===== src/rtl/bridge_hs_buffer_pkg.sv =====
// Shared types and constants for the high-score window buffer.
// Imported by the interface, the register file and the top.
package bridge_hs_buffer_pkg;

    typedef enum logic [1:0] {
        IDLE,
        REQ,
        HOLD
    } hs_state_e;

    localparam logic [31:0] HS_BASE_ADDR = 32'h1000_1620;
    localparam int HS_NUM_WORDS = 20;
    localparam int HS_IDX_W = $clog2(HS_NUM_WORDS);

    typedef logic [HS_IDX_W-1:0] hs_idx_t;

    function automatic logic hs_idx_ok(hs_idx_t idx);
        return 32'(idx) < 32'(HS_NUM_WORDS);
    endfunction

endpackage


===== src/rtl/bridge_hs_buffer_if.sv =====
// Bridge and core access bundle for the high-score buffer.
// master drives requests, slave (the buffer) returns read data.
interface bridge_hs_buffer_if;
    import bridge_hs_buffer_pkg::*;

    logic [31:0] bridge_addr;
    logic        bridge_wr;
    logic [31:0] bridge_wr_data;
    logic        bridge_rd;
    logic [31:0] bridge_rd_data;
    hs_idx_t     core_idx;
    logic        core_wr;
    logic [3:0]  core_be;
    logic [31:0] core_wr_data;
    logic [31:0] core_rd_data;

    modport master (
        output bridge_addr,
        output bridge_wr,
        output bridge_wr_data,
        output bridge_rd,
        input  bridge_rd_data,
        output core_idx,
        output core_wr,
        output core_be,
        output core_wr_data,
        input  core_rd_data
    );

    modport slave (
        input  bridge_addr,
        input  bridge_wr,
        input  bridge_wr_data,
        input  bridge_rd,
        output bridge_rd_data,
        input  core_idx,
        input  core_wr,
        input  core_be,
        input  core_wr_data,
        output core_rd_data
    );

endinterface


===== src/rtl/bridge_hs_buffer_hs_dpram.sv =====
// Two-port 32-bit register file holding the high-score image.
// Bridge port writes whole words and wins any same-word collision.
module hs_dpram
    import bridge_hs_buffer_pkg::*;
(
    input  logic        clk,
    input  logic        reset,
    input  logic        br_wr,
    input  hs_idx_t     br_idx,
    input  logic [31:0] br_wr_data,
    input  logic        br_rd,
    input  logic        br_rd_ok,
    output logic [31:0] br_rd_data,
    input  logic        cr_wr,
    input  hs_idx_t     cr_idx,
    input  logic [3:0]  cr_be,
    input  logic [31:0] cr_wr_data,
    input  logic        cr_rd_ok,
    output logic [31:0] cr_rd_data,
    output logic        cr_wr_ok
);

    logic [31:0] mem_q [HS_NUM_WORDS];
    logic [31:0] mem_d [HS_NUM_WORDS];
    logic [31:0] br_rd_data_q;
    logic [31:0] br_rd_data_d;
    logic [31:0] cr_rd_data_q;
    logic [31:0] cr_rd_data_d;

    // Next image: bridge word first, core bytes only if no collision.
    always_comb begin
        mem_d = mem_q;
        cr_wr_ok = cr_wr && !(br_wr && (br_idx == cr_idx));
        if (br_wr) begin
            mem_d[br_idx] = br_wr_data;
        end
        if (cr_wr_ok) begin
            for (int b = 0; b < 4; b++) begin
                if (cr_be[b]) begin
                    mem_d[cr_idx][8*b +: 8] = cr_wr_data[8*b +: 8];
                end
            end
        end
    end

    // Read ports sample the image as it stood before this edge.
    always_comb begin
        br_rd_data_d = br_rd_data_q;
        if (br_rd) begin
            br_rd_data_d = br_rd_ok ? mem_q[br_idx] : 32'h0;
        end
        cr_rd_data_d = cr_rd_ok ? mem_q[cr_idx] : 32'h0;
    end

    // Image storage survives reset; the host reloads it.
    always_ff @(posedge clk) begin
        mem_q <= mem_d;
    end

    // Registered read data, cleared by reset.
    always_ff @(posedge clk) begin
        if (reset) begin
            br_rd_data_q <= 32'h0;
            cr_rd_data_q <= 32'h0;
        end else begin
            br_rd_data_q <= br_rd_data_d;
            cr_rd_data_q <= cr_rd_data_d;
        end
    end

    assign br_rd_data = br_rd_data_q;
    assign cr_rd_data = cr_rd_data_q;

endmodule


===== src/rtl/bridge_hs_buffer.sv =====
// High-score window leaf: address decode, dirty tracking and
// a save request raised once per menu entry until acknowledged.
module bridge_hs_buffer
    import bridge_hs_buffer_pkg::*;
(
    input  logic             clk_74a,
    input  logic             reset,
    bridge_hs_buffer_if.slave bus,
    input  logic             in_menu,
    output logic             save_req,
    input  logic             save_ack,
    output logic             dirty
);

    logic [31:0] br_off;
    logic [31:0] br_word;
    hs_idx_t     br_idx;
    logic        br_ok;
    logic        br_wr;
    logic        cr_ok;
    logic        cr_wr;
    logic        cr_wr_ok;
    logic        ack_hit;
    logic        dirty_q;
    logic        dirty_d;
    logic        in_menu_q;
    logic        in_menu_d;
    logic        save_req_q;
    hs_state_e   state_q;

    // Byte address to word index, with range check on both ports.
    always_comb begin
        br_off  = bus.bridge_addr - HS_BASE_ADDR;
        br_word = br_off >> 2;
        br_ok   = br_word < 32'(HS_NUM_WORDS);
        br_idx  = br_word[HS_IDX_W-1:0];
        br_wr   = bus.bridge_wr && br_ok;
        cr_ok   = hs_idx_ok(bus.core_idx);
        cr_wr   = bus.core_wr && cr_ok;
    end

    hs_dpram u_dpram (
        .clk        (clk_74a),
        .reset      (reset),
        .br_wr      (br_wr),
        .br_idx     (br_idx),
        .br_wr_data (bus.bridge_wr_data),
        .br_rd      (bus.bridge_rd),
        .br_rd_ok   (br_ok),
        .br_rd_data (bus.bridge_rd_data),
        .cr_wr      (cr_wr),
        .cr_idx     (bus.core_idx),
        .cr_be      (bus.core_be),
        .cr_wr_data (bus.core_wr_data),
        .cr_rd_ok   (cr_ok),
        .cr_rd_data (bus.core_rd_data),
        .cr_wr_ok   (cr_wr_ok)
    );

    // Core edits set dirty; host load or save ack clears it.
    always_comb begin
        ack_hit   = (state_q == REQ) && save_ack;
        in_menu_d = in_menu;
        dirty_d   = dirty_q;
        if (cr_wr_ok) begin
            dirty_d = 1'b1;
        end else if (br_wr || ack_hit) begin
            dirty_d = 1'b0;
        end
    end

    // Dirty flag and menu edge register.
    always_ff @(posedge clk_74a) begin
        if (reset) begin
            dirty_q   <= 1'b0;
            in_menu_q <= 1'b0;
        end else begin
            dirty_q   <= dirty_d;
            in_menu_q <= in_menu_d;
        end
    end

    // Save FSM: request on menu entry, hold until menu closes.
    always_ff @(posedge clk_74a) begin
        if (reset) begin
            state_q    <= IDLE;
            save_req_q <= 1'b0;
        end else begin
            unique case (state_q)
                IDLE: begin
                    if (in_menu && !in_menu_q && dirty_q) begin
                        state_q    <= REQ;
                        save_req_q <= 1'b1;
                    end
                end
                REQ: begin
                    if (save_ack) begin
                        state_q    <= HOLD;
                        save_req_q <= 1'b0;
                    end
                end
                HOLD: begin
                    if (!in_menu) begin
                        state_q <= IDLE;
                    end
                end
                default: begin
                    state_q    <= IDLE;
                    save_req_q <= 1'b0;
                end
            endcase
        end
    end

    assign save_req = save_req_q;
    assign dirty    = dirty_q;

endmodule


===== src/flat_wrapper.sv =====
// flat-port wrapper written by rule: the top's interface ports become plain ports
module bridge_hs_buffer_flat import bridge_hs_buffer_pkg::*;
  (clk_74a, reset, in_menu, save_req, save_ack, dirty, bus_bridge_addr, bus_bridge_wr, bus_bridge_wr_data, bus_bridge_rd, bus_bridge_rd_data, bus_core_idx, bus_core_wr, bus_core_be, bus_core_wr_data, bus_core_rd_data);
  bridge_hs_buffer_if bus_i ();
  input  logic clk_74a;
  input  logic reset;
  input  logic in_menu;
  output logic save_req;
  input  logic save_ack;
  output logic dirty;
  input wire logic [$bits(bus_i.bridge_addr)-1:0] bus_bridge_addr;
  input wire logic [$bits(bus_i.bridge_wr)-1:0] bus_bridge_wr;
  input wire logic [$bits(bus_i.bridge_wr_data)-1:0] bus_bridge_wr_data;
  input wire logic [$bits(bus_i.bridge_rd)-1:0] bus_bridge_rd;
  output wire logic [$bits(bus_i.bridge_rd_data)-1:0] bus_bridge_rd_data;
  input wire logic [$bits(bus_i.core_idx)-1:0] bus_core_idx;
  input wire logic [$bits(bus_i.core_wr)-1:0] bus_core_wr;
  input wire logic [$bits(bus_i.core_be)-1:0] bus_core_be;
  input wire logic [$bits(bus_i.core_wr_data)-1:0] bus_core_wr_data;
  output wire logic [$bits(bus_i.core_rd_data)-1:0] bus_core_rd_data;
  assign bus_i.bridge_addr = bus_bridge_addr;
  assign bus_i.bridge_wr = bus_bridge_wr;
  assign bus_i.bridge_wr_data = bus_bridge_wr_data;
  assign bus_i.bridge_rd = bus_bridge_rd;
  assign bus_bridge_rd_data = bus_i.bridge_rd_data;
  assign bus_i.core_idx = bus_core_idx;
  assign bus_i.core_wr = bus_core_wr;
  assign bus_i.core_be = bus_core_be;
  assign bus_i.core_wr_data = bus_core_wr_data;
  assign bus_core_rd_data = bus_i.core_rd_data;
  bridge_hs_buffer u_core (.clk_74a(clk_74a), .reset(reset), .bus(bus_i), .in_menu(in_menu), .save_req(save_req), .save_ack(save_ack), .dirty(dirty));
endmodule

===== config.mk =====
export PLATFORM = ihp-sg13g2
export DESIGN_NAME = bridge_hs_buffer_flat
export DESIGN_NICKNAME = d
export VERILOG_FILES = /design/src/rtl/bridge_hs_buffer_pkg.sv /design/src/rtl/bridge_hs_buffer_if.sv /design/src/rtl/bridge_hs_buffer_hs_dpram.sv /design/src/rtl/bridge_hs_buffer.sv /design/src/flat_wrapper.sv
export SDC_FILE = /design/constraint.sdc
export NUM_CORES = 2
export LEC_CHECK = 0
export ABC_AREA = 0
export BUFFER_PORTS_ARGS = -buffer_cell sg13g2_buf_2
export CAP_MARGIN = 20
export CORE_UTILIZATION = 40
export CTS_CLUSTER_DIAMETER = 30
export CTS_CLUSTER_SIZE = 4
export DETAILED_ROUTE_END_ITERATION = 8
export SLEW_MARGIN = 15
export SYNTH_ARGS = -nofsm -noshare
export SYNTH_HDL_FRONTEND = slang
export SYNTH_SLANG_ARGS = --single-unit

===== constraint.sdc =====
create_clock -name clk_74a -period 2.4 [get_ports clk_74a]
set_clock_uncertainty 0.15 [all_clocks]
set_input_delay 0.48 -clock clk_74a [delete_from_list [all_inputs] [get_ports clk_74a]]
set_output_delay 0.48 -clock clk_74a [all_outputs]
set_load 0.05 [all_outputs]

After elaboration in Yosys (flattened, before gate mapping)

Cells that the tools add are included.

Output and inout port bits: 66
Bits in registers: 709
Logic and storage cells: 100

Add/subtract/negate cells: 1
Reductions and logical operators: 17
Mux-type cells: 40
$lt $le $gt $ge: 6
Eq/ne operators: 6
Bitwise operators: 4

Operator list:

| operator               | number |
|---|---|
| $mux 640               | 9 |
| $bwmux 640             | 5 |
| $demux 32 s5           | 5 |
| $bmux 32 s5            | 2 |
| $mux 32                | 7 |
| $sub 32x29->32 const B | 1 |
| $lt 30x5->1 const B    | 1 |
| $mux 24                | 1 |
| $mux 16                | 1 |
| $ge 6x6->1 const B     | 2 |
| $lt 6x1->1 const B     | 2 |
| $not 5->6              | 2 |
| $logic_and 1x1->1      | 9 |
| $mux 8                 | 1 |
| $mux 2                 | 3 |
| $pmux 2 s3             | 1 |
| $reduce_and 3->1       | 2 |
| $eq 5x5->1             | 1 |
| $lt 5x5->1 const B     | 1 |
| $mux 1                 | 4 |
| $ne 2x2->1 const B     | 2 |
| $pmux 1 s3             | 1 |
| $eq 2x1->1 const B     | 1 |
| $eq 2x2->1 const B     | 1 |
| other kinds (7)        | 9 |

Longest topological paths before layout

Word-level depth: 20
Depth in mapped cells: 11
Gate-level depth less buffers: 6

Cells and area by module

Synthesis repeated with hierarchy kept, for this count alone.

Cell total of the unflattened synthesis: 4,233
Area total of the unflattened synthesis: 85,562.7 sq um

By module, submodules not included:

| module           | cells each | area an instance (sq um) | instances | seq. area each (sq um) |
|---|---|---|---|---|
| hs_dpram         | 4,190      | 84,934.9                 | 1         | 34,488.1 |
| bridge_hs_buffer | 43         | 627.8                    | 1         | 244.9 |

Least setup slack after synthesis

No wires, ideal clock.

Path type: input-to-reg
From: in bus_bridge_addr[15]
To: reg u_core.u_dpram.mem_q[480] (netlist bit)
Stages on the path: 10
Required time: 2.131 ns
Setup time: 0.119 ns
Arrival time: 1.739 ns
Slack: 0.392 ns
Buffers on the path: 4
Path through: nor4_2 -> and4_2 -> and4_2 -> buf_16 -> nand3_1 -> buf_8 -> buf_16 -> and4_2 -> buf_16 -> mux2_1

Cells in the longest elaborated chain, start to end: 16

RTL lines:

| element               | line                            | source |
|---|---|---|
| start, declared       | flat_wrapper.sv:11              | `input wire logic [$bits(bus_i.bridge_addr)-1:0] bus_bridge_addr;` |
| $sub 32x29->32 (*)    | bridge_hs_buffer.sv:33          | `br_off = bus.bridge_addr - HS_BASE_ADDR;` |
| $lt 30x5->1 (*)       | bridge_hs_buffer.sv:35          | `br_ok = br_word < 32'(HS_NUM_WORDS);` |
| $logic_and 1x1->1 (*) | bridge_hs_buffer.sv:37          | `br_wr = bus.bridge_wr && br_ok;` |
| $mux 640              | bridge_hs_buffer_hs_dpram.sv:34 | `if (br_wr) begin` |
| $bwmux 640            | bridge_hs_buffer_hs_dpram.sv:40 | `mem_d[cr_idx][8*b +: 8] = cr_wr_data[8*b +: 8];` |
| $mux 640              | bridge_hs_buffer_hs_dpram.sv:39 | `if (cr_be[b]) begin` |
| $mux 640              | bridge_hs_buffer_hs_dpram.sv:37 | `if (cr_wr_ok) begin` |
| $bwmux 640            | bridge_hs_buffer_hs_dpram.sv:40 |  |
| $mux 640              | bridge_hs_buffer_hs_dpram.sv:39 |  |
| $mux 640              | bridge_hs_buffer_hs_dpram.sv:37 |  |
| $bwmux 640            | bridge_hs_buffer_hs_dpram.sv:40 |  |
| $mux 640              | bridge_hs_buffer_hs_dpram.sv:39 |  |
| $mux 640              | bridge_hs_buffer_hs_dpram.sv:37 |  |
| $bwmux 640            | bridge_hs_buffer_hs_dpram.sv:40 |  |
| $mux 640              | bridge_hs_buffer_hs_dpram.sv:39 |  |
| $mux 640 (*)          | bridge_hs_buffer_hs_dpram.sv:37 |  |
| end signal, assigned  | bridge_hs_buffer_hs_dpram.sv:57 | `mem_q <= mem_d;` |
| end, declared         | bridge_hs_buffer_hs_dpram.sv:23 | `logic [31:0] mem_q [HS_NUM_WORDS];` |

Every way passes the cells marked *; elsewhere a longest branch is shown, timed or not. The select of a mux whose other input is x is not followed.
A chain may end at the register's enable or synchronous reset.

Worst setup path in the final report

From: in bus_bridge_addr[15]
To: reg u_core.u_dpram.mem_q[149] (netlist bit)

Same word-level chain as after synthesis.

==> impl_metrics.py <==
metrics = {
    "setup_path": {
        "cp.required_ps": 2540,
        "r2r-end": "u_core.u_dpram.br_rd_data[31]",
        "reg2reg_depth": 6,
        "startpoint": "bus_bridge_addr[15]",
        "crit_arrival_ps": 2510,
        "crit_path_end_kind": "flip-flop",
        "start_kind": "input port",
        "critPathMaxFanout": 7,
        "r2r_slack_ps": 1070,
        "endpoint": "u_core.u_dpram.mem_q[149]",
        "r2r_start": "u_core.u_dpram.mem_q[31]",
        "critPathKind": "input port to flip-flop",
    },
    "pwr": {
        "power_switching_mw": 9.04,
        "p_int_mw": 41.1,
        "p_seq_share_pct": 37.2,
        "p_leak_nw": 7290,
        "comb_power_share_pct": 8.4,
        "switching_share_pct": 18.0,
        "powerDensity_nw_per_um2": 468,
        "ir_worst_vdd_uv": 10300,
        "clkPwrFrac_pct": 54.4,
        "finalPower_mw": 50.1,
    },
    "clock_network": {
        "clk_pin_slew_ps": 20,
        "cts_buffers": 326,
        "cts.repair.resized": 0,
        "cts_max_path_buffers": 4,
        "ctsHoldBuffers": 3,
        "cts_tree": "done",
        "cts.sinks": 709,
        "cts_max_level": 6,
        "clk_latency_ps": 420,
        "postCtsSetupBuffers": 0,
        "cts_root_buffer": "buf_16",
    },
    "placed_design": {
        "portBuffers": 175,
        "dp.final_hpwl_um": 155000,
        "gp_congestion": 0.489,
        "placed_cells": 4377,
    },
    "sta": {
        "fmax_mhz": 423,
        "tightest_slew_ps": 1030,
        "setup_violations": 0,
        "period_minus_slack_ps": 2370,
        "drv_fanout": 1,
        "slew_violations": 0,
        "period_share_pct": 98.6,
        "slew_headroom_pct": 58.8,
        "hold_violations": 0,
        "rsz0062_at_grt": "false",
    },
    "synth": {
        "ys_warn_count": 1,
        "synthTopCellsByCount": "1366 x mux2_1, 709 x dfrbpq_1, 330 x mux4_1, 276 x buf_1, 110 x buf_8",
        "netlist_area_um2": 84000,
        "synthFlopType": "dfrbpq_1",
        "yosysTopAreaCell": "dfrbpq_1",
        "synth_cell_types": 35,
        "synth-seq-cells": 709,
        "yosysSeqAreaShare_pct": 41.3,
        "netlist_top_cells_area": "dfrbpq_1 41%, mux2_1 29%, mux4_1 15%",
        "synth_top_area_share_pct": 41.3,
        "syn_inst": 3405,
        "post-synth-top-count-cell": "mux2_1",
        "synth_area_per_cell_um2": 24.7,
    },
    "die": {
        "die_area_um2": 243000,
        "tapCellCount": 0,
        "core-area_um2": 208000,
        "num_rows": 120,
        "io_pins": 178,
        "die_h_um": 493,
        "die_x_um": 493,
        "start_util_pct": 40.5,
    },
    "outcome": {
        "violations": "max-fanout violations",
        "status": "complete, but fails checks",
    },
    "cells_and_area": {
        "post-route-util_pct": 51.6,
        "drive_above_1_share_pct": 18.2,
        "diodes": 0,
        "final_nets": 4820,
        "num-fill-cells": 10700,
        "final_cells": 4851,
        "area_growth_pct": 27.5,
        "seq_area_um2": 34700,
        "multi_input_area_um2": 42000,
    },
    "global_route": {
        "grt_usage_pct": 11.2,
        "grt_first_pass_wirelength_um": 302000,
        "grt_start_max_net_pins": 17,
        "gr-usage-metal3_pct": 18.4,
        "grt.overflow.total": 0,
        "antenna_found_initial": 7,
        "gr-usage-metal2_pct": 26.7,
        "metal4_usage_pct": 0.536,
        "grt_pass1_vias": 33400,
        "gr-max-usage-layer": "Metal2",
    },
    "drt": {
        "remaining_drc_errors": 0,
        "drt_iter0_drc": 2039,
        "dr.pass1.iters": 5,
        "via_per_inst": 6.63,
        "wl_per_cell_um": 44.5,
        "routed_wirelength_um": 216000,
        "final_antenna_net_count": 0,
        "num_vias": 32100,
    },
    "worst_hold_path": {
        "hp-class": "input port to flip-flop",
    },
    "run": {
        "maxCapViolCount": 0,
    },
}
## placed cells by master (no fill, tap or decap), types with 5 or more instances in the layout
master	netlist	routed
tiehi	1	709
nor4_2	7	7
inv_1	12	104
buf_16	30	350
and2_1	12	12
buf_4	48	70
nor3_1	13	13
and3_2	20	20
a221oi_1	15	15
dfrbpq_1	709	709
inv_2	0	42
nor2b_1	12	12
nor3_2	7	7
buf_1	276	330
nand3_1	50	50
nor2_1	11	11
nor4_1	9	9
a21oi_1	57	57
mux2_1	1366	1366
a22oi_1	72	72
nand2_1	88	88
buf_2	64	265
nand4_1	41	41
mux4_1	330	330
nand3b_1	5	5
buf_8	110	114
a21o_1	16	16
## registers in the layout (all words and copies together) (netlist names)
name and count:
u_core.u_dpram.mem_q 640, u_core.u_dpram.br_rd_data 32, u_core.u_dpram.cr_rd_data 32, u_core.state_q 2, u_core.dirty 1, u_core.in_menu_q 1
u_core.save_req 1
## power groups by stage
stage	logic, mW	registers, mW	clock network [mW]
3_5_place_dp	4.10	18.7	0
6_report	4.20	18.7	27.3
2_1_floorplan	3.34	18.5	0
3_3_place_gp	4.05	18.7	0
4_1_cts	4.16	18.7	27.2
5_1_grt	4.48	18.8	28.0
## metrics by stage
| step | hold slack [ps] | setup WS (ps) | TNS, ps | cell area, um^2 |
|---|---|---|---|---|
| 3_5_place_dp | 124 | -350 | -50020 | 91000 |
| 5_1_grt | 29.3 | 75.3 | 0 | 107000 |
| 6_report | 126 | 33.8 | 0 | 107000 |
| 4_1_cts | 26.8 | 138 | 0 | 107000 |
| 2_1_floorplan | 143 | 392 | 0 | 89200 |
| 3_3_place_gp | 121 | -360 | -48780 | 91000 |
## area by class of cell
type	instances	area share [%]
repair buffers	795	8.53
flip-flops and latches	709	32.4
multi-input cells	2155	39.2
inverters	12	0.0609
clock buffers	337	14.3
clock inverters	134	0.752
tie cells	709	4.80
## how the worst min path moves through the flow
stage / startpoint / end / slack, ps / cells past startpoint
after floorplan: u_core.state_q[1] / u_core.state_q[1] / 140 / 2
after global placement: u_core.u_dpram.br_rd_data[6] / u_core.u_dpram.br_rd_data[6] / 120 / 2
after detailed placement: u_core.u_dpram.br_rd_data[1] / u_core.u_dpram.br_rd_data[1] / 120 / 2
after CTS: bus_core_wr_data[7] / u_core.u_dpram.mem_q[7] / 30 / 2
after global routing: bus_core_wr_data[7] / u_core.u_dpram.mem_q[7] / 30 / 2
final: bus_core_wr_data[7] / u_core.u_dpram.mem_q[7] / 130 / 2
## worst max-delay path: stages
cell,delay (ps)
buf_2,60
nor4_2,160
and4_2,230
nand4_1,370
buf_8,180
buf_4,100
nor3_1,250
buf_4,260
buf_8,120
mux2_1,170
mux2_1,110
## logic make-up (layout without fill, tap and decap cells)
logic type | count (synthesis) | in the layout | share of synthesized area, %
flops | 709 | 709 | 41.3
other cells | 1 | 709 | 0.00864
xor+xnor | 6 | 6 | 0.104
simple gates | 289 | 289 | 3.33
compound gates | 164 | 164 | 2.09
buf+inv | 540 | 1278 | 8.69
mux | 1696 | 1696 | 44.5
## per-layer routing
layer / share of wire (%) / vias up / routed length [um]
Metal3: 45 / 962 / 97000
Metal4: 4.1 / 36 / 8880
Metal1: - / 15800 / -
Metal5: 0.15 / - / 322
Metal2: 51 / 15400 / 110000
Note: power is estimated with default switching activity, not from simulation.
